--- src/rtl/multicycle_control.sv ---
// Main control FSM for the multicycle RV32 subset core: sequences fetch, decode,
// execute, memory and writeback steps and counts retired instructions.
module multicycle_control #(
    parameter int unsigned CNT_W = 32
) (
    input  logic             clk,
    input  logic             reset,
    input  logic [6:0]       Opcode,
    input  logic             Zero,
    input  logic             MemReady,
    output logic             PCWrite,
    output logic             IRWrite,
    output logic             AdrSrc,
    output logic             MemRead,
    output logic             MemWrite,
    output logic             RegWrite,
    output logic [1:0]       ALUSrcA,
    output logic [1:0]       ALUSrcB,
    output logic [1:0]       ALUOperation,
    output logic [1:0]       ResultSrc,
    output logic             Halted,
    output logic [3:0]       State,
    output logic [CNT_W-1:0] InstRetired
);

    localparam logic [6:0] OP_RTYPE  = 7'b0110011;
    localparam logic [6:0] OP_LOAD   = 7'b0000011;
    localparam logic [6:0] OP_STORE  = 7'b0100011;
    localparam logic [6:0] OP_BRANCH = 7'b1100011;

    typedef enum logic [3:0] {
        S_FETCH    = 4'd0,
        S_DECODE   = 4'd1,
        S_MEMADR   = 4'd2,
        S_MEMREAD  = 4'd3,
        S_MEMWB    = 4'd4,
        S_MEMWRITE = 4'd5,
        S_EXECR    = 4'd6,
        S_ALUWB    = 4'd7,
        S_BEQ      = 4'd8,
        S_TRAP     = 4'd9
    } state_e;

    state_e           state_q, state_d;
    logic [CNT_W-1:0] cnt_q, cnt_d;
    logic             retire_c;
    logic             pc_write_c, ir_write_c, mem_read_c, mem_write_c, reg_write_c;

    always_ff @(posedge clk) begin
        if (reset) begin
            state_q <= S_FETCH;
            cnt_q   <= '0;
        end else begin
            state_q <= state_d;
            cnt_q   <= cnt_d;
        end
    end

    // Next state and per-state control decode; strobes are gated by reset below.
    always_comb begin
        state_d      = state_q;
        retire_c     = 1'b0;
        pc_write_c   = 1'b0;
        ir_write_c   = 1'b0;
        mem_read_c   = 1'b0;
        mem_write_c  = 1'b0;
        reg_write_c  = 1'b0;
        AdrSrc       = 1'b0;
        ALUSrcA      = 2'b00;
        ALUSrcB      = 2'b00;
        ALUOperation = 2'b00;
        ResultSrc    = 2'b00;
        Halted       = 1'b0;
        case (state_q)
            S_FETCH: begin
                mem_read_c = 1'b1;
                ALUSrcB    = 2'b10;
                ResultSrc  = 2'b10;
                ir_write_c = MemReady;
                pc_write_c = MemReady;
                if (MemReady) state_d = S_DECODE;
            end
            S_DECODE: begin
                ALUSrcA = 2'b01;
                ALUSrcB = 2'b01;
                if (Opcode == OP_RTYPE)                             state_d = S_EXECR;
                else if (Opcode == OP_LOAD || Opcode == OP_STORE)   state_d = S_MEMADR;
                else if (Opcode == OP_BRANCH)                       state_d = S_BEQ;
                else                                                state_d = S_TRAP;
            end
            S_MEMADR: begin
                ALUSrcA = 2'b10;
                ALUSrcB = 2'b01;
                state_d = (Opcode == OP_LOAD) ? S_MEMREAD : S_MEMWRITE;
            end
            S_MEMREAD: begin
                AdrSrc     = 1'b1;
                mem_read_c = 1'b1;
                if (MemReady) state_d = S_MEMWB;
            end
            S_MEMWB: begin
                ResultSrc   = 2'b01;
                reg_write_c = 1'b1;
                retire_c    = 1'b1;
                state_d     = S_FETCH;
            end
            S_MEMWRITE: begin
                AdrSrc      = 1'b1;
                mem_write_c = 1'b1;
                if (MemReady) begin
                    retire_c = 1'b1;
                    state_d  = S_FETCH;
                end
            end
            S_EXECR: begin
                ALUSrcA      = 2'b10;
                ALUOperation = 2'b10;
                state_d      = S_ALUWB;
            end
            S_ALUWB: begin
                reg_write_c = 1'b1;
                retire_c    = 1'b1;
                state_d     = S_FETCH;
            end
            S_BEQ: begin
                ALUSrcA      = 2'b10;
                ALUOperation = 2'b01;
                pc_write_c   = Zero;
                retire_c     = 1'b1;
                state_d      = S_FETCH;
            end
            S_TRAP: begin
                Halted = 1'b1;
            end
            default: state_d = S_TRAP;
        endcase
    end

    assign cnt_d       = retire_c ? cnt_q + CNT_W'(1) : cnt_q;
    assign PCWrite     = pc_write_c  & ~reset;
    assign IRWrite     = ir_write_c  & ~reset;
    assign MemRead     = mem_read_c  & ~reset;
    assign MemWrite    = mem_write_c & ~reset;
    assign RegWrite    = reg_write_c & ~reset;
    assign State       = state_q;
    assign InstRetired = cnt_q;

endmodule

--- config.mk ---
export PLATFORM = asap7
export DESIGN_NAME = multicycle_control
export DESIGN_NICKNAME = d
export VERILOG_FILES = /design/src/rtl/multicycle_control.sv
export SDC_FILE = /design/constraint.sdc
export NUM_CORES = 1
export LEC_CHECK = 0
export ABC_AREA = 1
export BUFFER_PORTS_ARGS = -buffer_cell BUFx2_ASAP7_75t_R
export CAP_MARGIN = 40
export CORE_MARGIN = 0.75
export CORE_UTILIZATION = 45
export CORNER = BC
export CTS_CLUSTER_SIZE = 16
export DETAILED_ROUTE_END_ITERATION = 6
export PLACE_DENSITY = 0.68
export SLEW_MARGIN = 20
export SYNTH_ARGS = -nofsm -noshare
export SYNTH_HDL_FRONTEND = slang
export SYNTH_SLANG_ARGS = --single-unit
--- constraint.sdc ---
# times in ps, capacitances in fF
create_clock -name clk -period 270 [get_ports clk]
set_clock_uncertainty 10 [all_clocks]
set_input_delay 81 -clock clk [delete_from_list [all_inputs] [get_ports clk]]
set_output_delay 81 -clock clk [all_outputs]
set_load 2 [all_outputs]
==> key figures, run 1 <==
Layout
  • Layout area overhead: 16.5%
  • Nets@finish: 455
  • Core Util, Final: 54.2%
  • Share of cells above drive strength 1: 34.9%
  • Most frequent cells in the layout: BUFx2 (64), NOR2x1 (63), INVx1 (55), NAND2x1 (45), DFFHQNx1 (32)
  • Commonest non-fill, non-tap cell in the layout: BUFx2
  • Diodes inserted: 0

Synthesis
  • Register area share after synthesis: 24.7%
  • Synthesized net count: 386
  • Asr flop ratio synth: 0%
  • Top FF cell, synth: DFFHQNx1
  • Synth cell types: 29
  • FF+latch count, synth: 36
  • Syn_area_per_cell: 0.113 sq um
  • Yosys warning total: 1
  • Synth Instances: 375
  • Mapped Area: 42.5 sq um

Drt
  • TritonRoute pass-1 iters: 3
  • Vias: 3097
  • Via density per instance: 6.03
  • M4 wire length: 51 um
  • Post-DRT Antenna Nets: 0
  • # DRC: 0
  • WL per Instance: 1.57 um
  • Routed wire length: 807 um
  • Initial DRC count: 41
  • M3 wire length: 414 um
  • M2 WL: 318 um

Floorplan
  • DIE HEIGHT: 11.2 um
  • Chip width: 11.2 um
  • FP Rows: 35
  • I/O pins: 62
  • Core area: 91.3 sq um
  • DIE AREA: 126 sq um
  • Starting density of the core: 46.5%

STA
  • Max-slew violations: 0
  • Fin. Hold Viols: 0
  • Slew at the pin with the worst max-slew slack: 64.5 ps
  • Relative slew slack: 79.8%
  • Min Tclk post-route: 266 ps
  • RSZ-0062 raised after global routing: true
  • Final Setup Violations: 0
  • Max Clock Freq: 3760 MHz
  • Final worst-path cycle share: 98.5%
  • Setup tns final: 0 ps

GRT
  • Vias in the first global route: 3074
  • Total GRT Usage: 8.12%
  • Pin count of the biggest net entering global routing: 23
  • GRT overflow: 0
  • First-pass GRT wire length: 1320 um

CTS
  • Clock latency on the worst-skew pair: 39 ps
  • CTS tree: built
  • Clock root cell: BUFx2
  • CTS H-Tree Depth: 2
  • Clock slew at reported path FFs: 24 ps
  • Clock Tree Buf Depth: 2
  • Total CTS buffers: 5
  • Total clock sinks: 36

Hold path
  • Hold Path Class: flip-flop to flip-flop
  • Hold EP: InstRetired[5]
  • Min-delay src: InstRetired[5]
  • Hold path cells: 1

Power
  • Power per Cell Area: 14400 nW/um^2
  • Design Power: 0.000713 W
  • Peak supply drop: 5.60 mV
  • Static Leakage: 29.9 nW

Run status
  • Status: finished clean

Worst setup path
  • Worst r2r src: State[0]
  • R2r worst-path depth: 10
  • Max incr delay on CP: 55 ps
  • Top delay family on crit path: flip-flops
  • CP max-delay cell: DFFHQNx2
  • Worst Path Required: 179 ps
  • Worst setup EP type: output pin
  • Crit-path cells: NAND2x2 > NOR2x1 > AND3x1 > AO21x1 > BUFx3
  • Arrival time at the worst endpoint: 175 ps
  • WS Path Type: flip-flop to output pin
  • Critical Path Fanout Max: 5
  • Flop2flop setup slack: 30 ps
  • CP bufs+invs: 1
  • CP Launch Type: flip-flop
  • R2r endpoint: InstRetired[30]

Place
  • HPWL after DPL: 653 um
  • Number of buffers inserted by port buffering: 61
  • GP Congestion: 0.563

Run
  • Max Cap Violations: 0
## synth_stat cells, types with 8 or more instances
master    instances  share of area, %
NAND2x1          46               9.5
INVx1            57               5.9
AND3x1           20               4.1
BUFx2             8               1.4
DFFHQNx1         36                25
AOI21x1          23               6.3
AND2x2           22               4.5
OAI21x1          24               6.6
OA21x2           12               2.9
NOR2x1           63                13
NOR2x2           11               3.8
NOR3x1            9               3.4
## flip-flops by register name, indices dropped and copies added (netlist names)
signal	flops
InstRetired	32
State	4
## worst max-delay path by stage
stage	startpoint	end	slack, ps	depth (start not counted)
floorplan	reset	PCWrite	14	4
global placement	reset	PCWrite	19	5
detailed placement	reset	PCWrite	19	5
CTS	State[0]	PCWrite	-2	5
global route	State[1]	PCWrite	-2	5
finish	State[1]	PCWrite	4	5
## per-stage QoR
stage               hold slack (ps)  std cells  setup slack, ps  instance area (sq um)
floorplan                      32.0        375             14.3                   42.5
global placement               34.2        496             19.1                   47.7
detailed placement             34.2        496             18.7                   47.7
CTS                            35.8        507            -1.58                   48.8
global route                   38.1        514            -2.42                   49.5
finish                         35.4        514             3.96                   49.5
## area by class of cell
type / instances / area, sq um
clock buffer: 7 / 0.598
tap: 70 / 2.04
inverter: 62 / 2.90
multi-input combinational: 263 / 27.6
sequential: 36 / 10.6
timing repair buffer: 76 / 5.85
fill: 531 / 41.8
## layer usage
metal / share of wire (%) / up-vias / track usage (%)
M1: - / 1302 / -
M2: 39 / 1634 / 17.1
M3: 51 / 121 / 17.2
M4: 6.3 / 40 / 2.75
M5: 3.0 / 0 / 2.15
M6: 0 / 0 / 0
M7: 0 / - / 0
## logic make-up after synthesis
kind of cell / count (synthesis) / share of synthesized area (%)
AO/OA/AOI/OAI: 67 / 18.0
buffers and inverters: 76 / 10.6
AND/OR/NAND/NOR: 189 / 44.1
XOR/XNOR: 7 / 2.64
flip-flops: 36 / 24.7
## where the power goes
part	internal (W)	leakage (nW)	switching [W]
clock	0.0000428	0.391	0.0000684
combinational	0.000143	23.4	0.000218
sequential	0.000221	6.10	0.0000198
total	0.000407	29.9	0.000306
## what timing repair did
action	4_1_cts	5_1_grt
endpoints found under the setup margin	7	5
hold buffers	0	0
setup buffers	4	7
resized for setup	7	2
pin swaps	3	6
(Power assumes the default switching activity.)
==> run 2: changes to the inputs <==
==> constraint.sdc (replaced) <==
# times in ps, capacitances in fF
create_clock -name clk -period 340 [get_ports clk]
set_clock_uncertainty 10 [all_clocks]
set_input_delay 102 -clock clk [delete_from_list [all_inputs] [get_ports clk]]
set_output_delay 102 -clock clk [all_outputs]
set_load 2 [all_outputs]
==> key figures, run 2 (same netlist as run 1, synthesis figures left out) <==
Run
  • Max Cap Violations: 0 (unchanged)

GRT
  • GR Util M3: 16.9% (-0.30 points)
  • GRT busiest layer: M2
  • Pin count of the biggest net entering global routing: 23 (unchanged)
  • Total GRT Usage: 8.10% (-0.017 points)
  • M4 Resource Use GR: 2.39% (-0.36 points)
  • Vias in the first global route: 3024 (-1.6%)
  • GR Layer Usage M2: 17.5% (+0.41 points)
  • First-pass GRT wire length: 1320 um (about the same)
  • GRT overflow: 0 (unchanged)

Floorplan
  • Starting density of the core: 46.5% (unchanged)
  • FP Rows: 35 (unchanged)
  • DIE HEIGHT: 11.2 um (unchanged)
  • Chip width: 11.2 um (unchanged)
  • I/O pins: 62 (unchanged)
  • DIE AREA: 126 sq um (unchanged)
  • Core area: 91.3 sq um (unchanged)

Drt
  • Post-DRT Antenna Nets: 0 (unchanged)
  • Initial DRC count: 14 (-66%)
  • Routed wire length: 782 um (-3.1%)
  • Via density per instance: 6.07 (+0.70%)
  • Vias: 3052 (-1.5%)
  • WL per Instance: 1.55 um (-0.98%)
  • # DRC: 0 (unchanged)
  • TritonRoute pass-1 iters: 2 (-1)

Power
  • Power per Cell Area: 10900 nW/um^2 (-24%)
  • Peak supply drop: 3.46 mV (-38%)
  • Static Leakage: 28.3 nW (-5.3%)

Worst setup path
  • CP Launch Type: flip-flop
  • WS Path Type: flip-flop to output pin
  • Arrival time at the worst endpoint: 207 ps (+32 ps)
  • Critical Path Fanout Max: 7 (+2)
  • Worst setup EP type: output pin
  • Worst Path Required: 228 ps (+49 ps)

Place
  • Place WS: 44.1 ps (+25.4 ps)
  • GP Congestion: 0.553 (-1.9%)
  • Cell total after placement: 495 (-0.20%)
  • Number of buffers inserted by port buffering: 61 (unchanged)
  • HPWL after DPL: 639 um (-2.0%)

Hold path
  • Hold Path Class: flip-flop to flip-flop

CTS
  • CTS H-Tree Depth: 2 (unchanged)
  • Clock slew at reported path FFs: 25 ps (about the same)
  • CTS tree: built
  • Clock latency on the worst-skew pair: 39 ps (about the same)
  • Cts repair resizes: 0 (-7)
  • Total clock sinks: 36 (unchanged)
  • Total CTS buffers: 5 (unchanged)
  • Postcts setup bufs: 0 (-4)
  • Clock Tree Buf Depth: 2 (unchanged)
  • Hold-fix buffer count after cts: 0 (unchanged)
  • Clock root cell: BUFx2

STA
  • Max Clock Freq: 3130 MHz
  • Fin. Hold Viols: 0 (unchanged)
  • Max-slew violations: 0 (unchanged)
  • RSZ-0062 raised after global routing: false
  • PnR worst setup slack: 20.8 ps (+16.8 ps)
  • Min Tclk post-route: 319 ps
  • Final Setup Violations: 0 (unchanged)
  • Setup tns final: 0 ps (unchanged)
  • Final worst-path cycle share: 93.9%
  • Slew at the pin with the worst max-slew slack: 65.5 ps (+1.02 ps)
  • Relative slew slack: 79.5% (-0.32 points)

Layout
  • Fin cells: 503 (-2.1%)
  • Diodes inserted: 0 (unchanged)
  • Max reg flops: 32 (unchanged)
  • Share of cells above drive strength 1: 31.6% (-3.3 points)
  • Commonest non-fill, non-tap cell in the layout: BUFx2
  • Most frequent cells in the layout: BUFx2 (68), NOR2x1 (63), INVx1 (57), NAND2x1 (46), DFFHQNx1 (36)
  • Layout area overhead: 13.5%
  • Nets@finish: 443 (-2.6%)
  • Fillcell total: 539 (+1.5%)
  • Core Util, Final: 52.8% (-1.4 points)

Run status
  • Status: finished clean
run 2: changes by cell type in the layout (fill, tap and decap cells not counted), moves of 2 or more:
cell / change
BUFx2: +4
BUFx3: -13
DFFHQNx1: +4
DFFHQNx2: -4
INVx1: +2
run 2: layout make-up:
cell class / count / area (sq um) / area share, %
well taps: 70 / 2.04 / 4.23
clock buffers: 8 / 0.627 / 1.30
flip-flops and latches: 36 / 10.5 / 21.8
multi-input cells: 263 / 27.5 / 57.0
inverters: 62 / 2.86 / 5.92
repair buffers: 64 / 4.71 / 9.76
run 2: layer usage:
metal / wire length [um] / up-vias
M4: 45 / 41
M5: 27 / 0
M6: 0 / 0
M2: 321 / 1606
M1: - / 1279
M3: 388 / 126
M7: 0 / -
run 2: where the power goes:
part / switching (W) / internal (W)
Clock: 0.0000546 / 0.0000344
Sequential: 0.0000197 / 0.000174
Combinational: 0.000159 / 0.0000839
Total: 0.000234 / 0.000292
run 2: critical path, stage by stage (launching register included):
cell and delay (ps):
DFFHQNx1 63, NAND2x1 36, NOR2x1 20, AND3x1 17
AO21x1 16, BUFx2 15
run 2: path summary, 6_finish.rpt:
path	from	end	slack (ps)	depth (start not counted)
worst min-delay path	InstRetired[5]	InstRetired[5]	36	1
worst min register to register	InstRetired[5]	InstRetired[5]	36	1
worst max-delay path	State[2]	PCWrite	21	5
worst max register to register	State[0]	InstRetired[24]	98	9
run 2: through the flow:
stage | instance area [sq um] | power [W] | hold slack, ps
CTS | 48.3 | 0.000528 | 35.9
global placement | 47.6 | 0.000442 | 34.6
finish | 48.3 | 0.000526 | 36.0
floorplan | 42.5 | 0.000438 | 32.0
detailed placement | 47.6 | 0.000444 | 34.4
global route | 48.3 | 0.000544 | 39.5
==> run 3: changes to the inputs <==
==> constraint.sdc (replaced) <==
# times in ps, capacitances in fF
create_clock -name clk -period 345 [get_ports clk]
set_clock_uncertainty 10 [all_clocks]
set_input_delay 103.5 -clock clk [delete_from_list [all_inputs] [get_ports clk]]
set_output_delay 103.5 -clock clk [all_outputs]
set_load 2 [all_outputs]
==> key figures, run 3 (same netlist as run 1, synthesis figures left out) <==
Run status
  • Status: finished clean

Drt
  • # DRC: 0 (unchanged)
  • M2 WL: 307 um (-4.4%)
  • Routed wire length: 778 um (-0.51%)
  • Via density per instance: 6.06 (-0.20%)
  • Post-DRT Antenna Nets: 0 (unchanged)
  • TritonRoute pass-1 iters: 4 (+2)
  • M3 wire length: 385 um (-0.77%)
  • Vias: 3046 (-0.20%)
  • Initial DRC count: 40 (+26)
  • WL per Instance: 1.55 um (-0.51%)
  • M4 wire length: 52 um (+16%)

CTS
  • CTS tree: built
  • Clock latency on the worst-skew pair: 39 ps (about the same)
  • CTS H-Tree Depth: 2 (unchanged)
  • Clock Tree Buf Depth: 2 (unchanged)
  • Clock slew at reported path FFs: 24 ps (about the same)
  • Postcts setup bufs: 0 (unchanged)
  • Total CTS buffers: 5 (unchanged)
  • Cts repair resizes: 0 (unchanged)
  • Hold-fix buffer count after cts: 0 (unchanged)
  • Clock root cell: BUFx2
  • Total clock sinks: 36 (unchanged)

STA
  • Slew at the pin with the worst max-slew slack: 66.4 ps (+0.840 ps)
  • Min Tclk post-route: 320 ps
  • Final Setup Violations: 0 (unchanged)
  • RSZ-0062 raised after global routing: false
  • Max-slew violations: 0 (unchanged)
  • Fin. Hold Viols: 0 (unchanged)
  • Final worst-path cycle share: 92.7%
  • Fin Hold WS: 35.7 ps (-0.340 ps)
  • Max Clock Freq: 3130 MHz
  • Relative slew slack: 79.3% (-0.26 points)
  • Setup tns final: 0 ps (unchanged)

Floorplan
  • I/O pins: 62 (unchanged)
  • Starting density of the core: 46.5% (unchanged)
  • Core area: 91.3 sq um (unchanged)
  • Chip width: 11.2 um (unchanged)
  • DIE AREA: 126 sq um (unchanged)
  • FP Rows: 35 (unchanged)
  • DIE HEIGHT: 11.2 um (unchanged)

GRT
  • First-pass GRT wire length: 1330 um (+0.53%)
  • Vias in the first global route: 3045 (+0.69%)
  • Pin count of the biggest net entering global routing: 23 (unchanged)
  • GRT overflow: 0 (unchanged)
  • Total GRT Usage: 8.14% (+0.032 points)

Layout
  • Multi-input gate area: 27.5 sq um (unchanged)
  • Max reg flops: 32 (unchanged)
  • Share of cells above drive strength 1: 31.6% (unchanged)
  • Commonest non-fill, non-tap cell in the layout: BUFx2
  • Layout area overhead: 13.5% (unchanged)
  • Nets@finish: 443 (unchanged)
  • Diodes inserted: 0 (unchanged)
  • Register Area: 10.5 sq um (unchanged)
  • Fillcell total: 562 (+4.3%)
  • Most frequent cells in the layout: BUFx2 (68), NOR2x1 (63), INVx1 (57), NAND2x1 (46), DFFHQNx1 (36)

Hold path
  • Hold Path Class: flip-flop to flip-flop
  • Hold path cells: 1 (unchanged)
  • Hold EP: InstRetired[5]
  • Min-delay src: InstRetired[5]

Run
  • Max Cap Violations: 0 (unchanged)

Worst setup path
  • R2r worst-path depth: 9 (unchanged)
  • WS Path Type: flip-flop to output pin
  • R2r endpoint: InstRetired[24]
  • Worst Path Required: 232 ps (+4 ps)
  • Worst setup EP type: output pin
  • Worst r2r src: State[0]
  • Arrival time at the worst endpoint: 206 ps (about the same)
  • Flop2flop setup slack: 105 ps (+7 ps)
  • Critical Path Fanout Max: 7 (unchanged)
  • CP Launch Type: flip-flop

Place
  • HPWL after DPL: 646 um (+1.0%)
  • Number of buffers inserted by port buffering: 61 (unchanged)
  • GP Congestion: 0.552 (about the same)

Power
  • Peak supply drop: 3.60 mV (+4.0%)
  • Static Leakage: 28.3 nW (unchanged)
  • Design Power: 0.000518 W (-1.5%)
  • Power per Cell Area: 10700 nW/um^2 (-1.5%)
[run 3: cell counts in the layout (fill, tap and decap cells not counted)]
No cell type changed its count.
[run 3: area by class of cell]
type / instances / area share (%)
clock buffers: 8 / 1.30
inverters: 62 / 5.92
well taps: 70 / 4.23
multi-input cells: 263 / 57.0
repair buffers: 64 / 9.76
flip-flops and latches: 36 / 21.8
[run 3: per-stage QoR]
stage | util [%] | setup WS, ps | area [sq um] | instances
6_report | 52.8 | 25.3 | 48.3 | 503
4_1_cts | 52.8 | 25.3 | 48.3 | 503
5_1_grt | 52.8 | 15.8 | 48.3 | 503
2_1_floorplan | - | 29.3 | 42.5 | 375
3_5_place_dp | 52.1 | 46.7 | 47.6 | 495
3_3_place_gp | 52.1 | 46.6 | 47.6 | 495
[run 3: critical path, cell delays in order, from the launching register on]
cell,delay [ps]
DFFHQNx1,63
NAND2x1,36
NOR2x1,20
AND3x1,16
AO21x1,16
BUFx2,15
[run 3: how the worst max path moves through the flow]
stage          slack, ps  cells past startpoint       to  startpoint
3_3_place_gp          47                      5  PCWrite       reset
5_1_grt               16                      5  PCWrite    State[2]
6_report              25                      5  PCWrite    State[2]
2_1_floorplan         29                      4  MemRead       reset
3_5_place_dp          47                      5  PCWrite       reset
4_1_cts               25                      5  PCWrite    State[2]
[run 3: routing by layer]
metal / GRT usage [%] / vias to the layer above / share of wire [%]
M5: 2.48 / 0 / 4.1
M4: 2.36 / 47 / 6.7
M3: 16.9 / 151 / 49
M1: - / 1279 / -
M2: 17.7 / 1569 / 39
M7: 0 / - / 0
M6: 0 / 0 / 0
[run 3: where the power goes]
| group | switching, W | internal (W) |
|---|---|---|
| logic | 0.000157 | 0.0000827 |
| registers | 0.0000195 | 0.000171 |
| clock network | 0.0000537 | 0.0000339 |
| total | 0.000230 | 0.000288 |
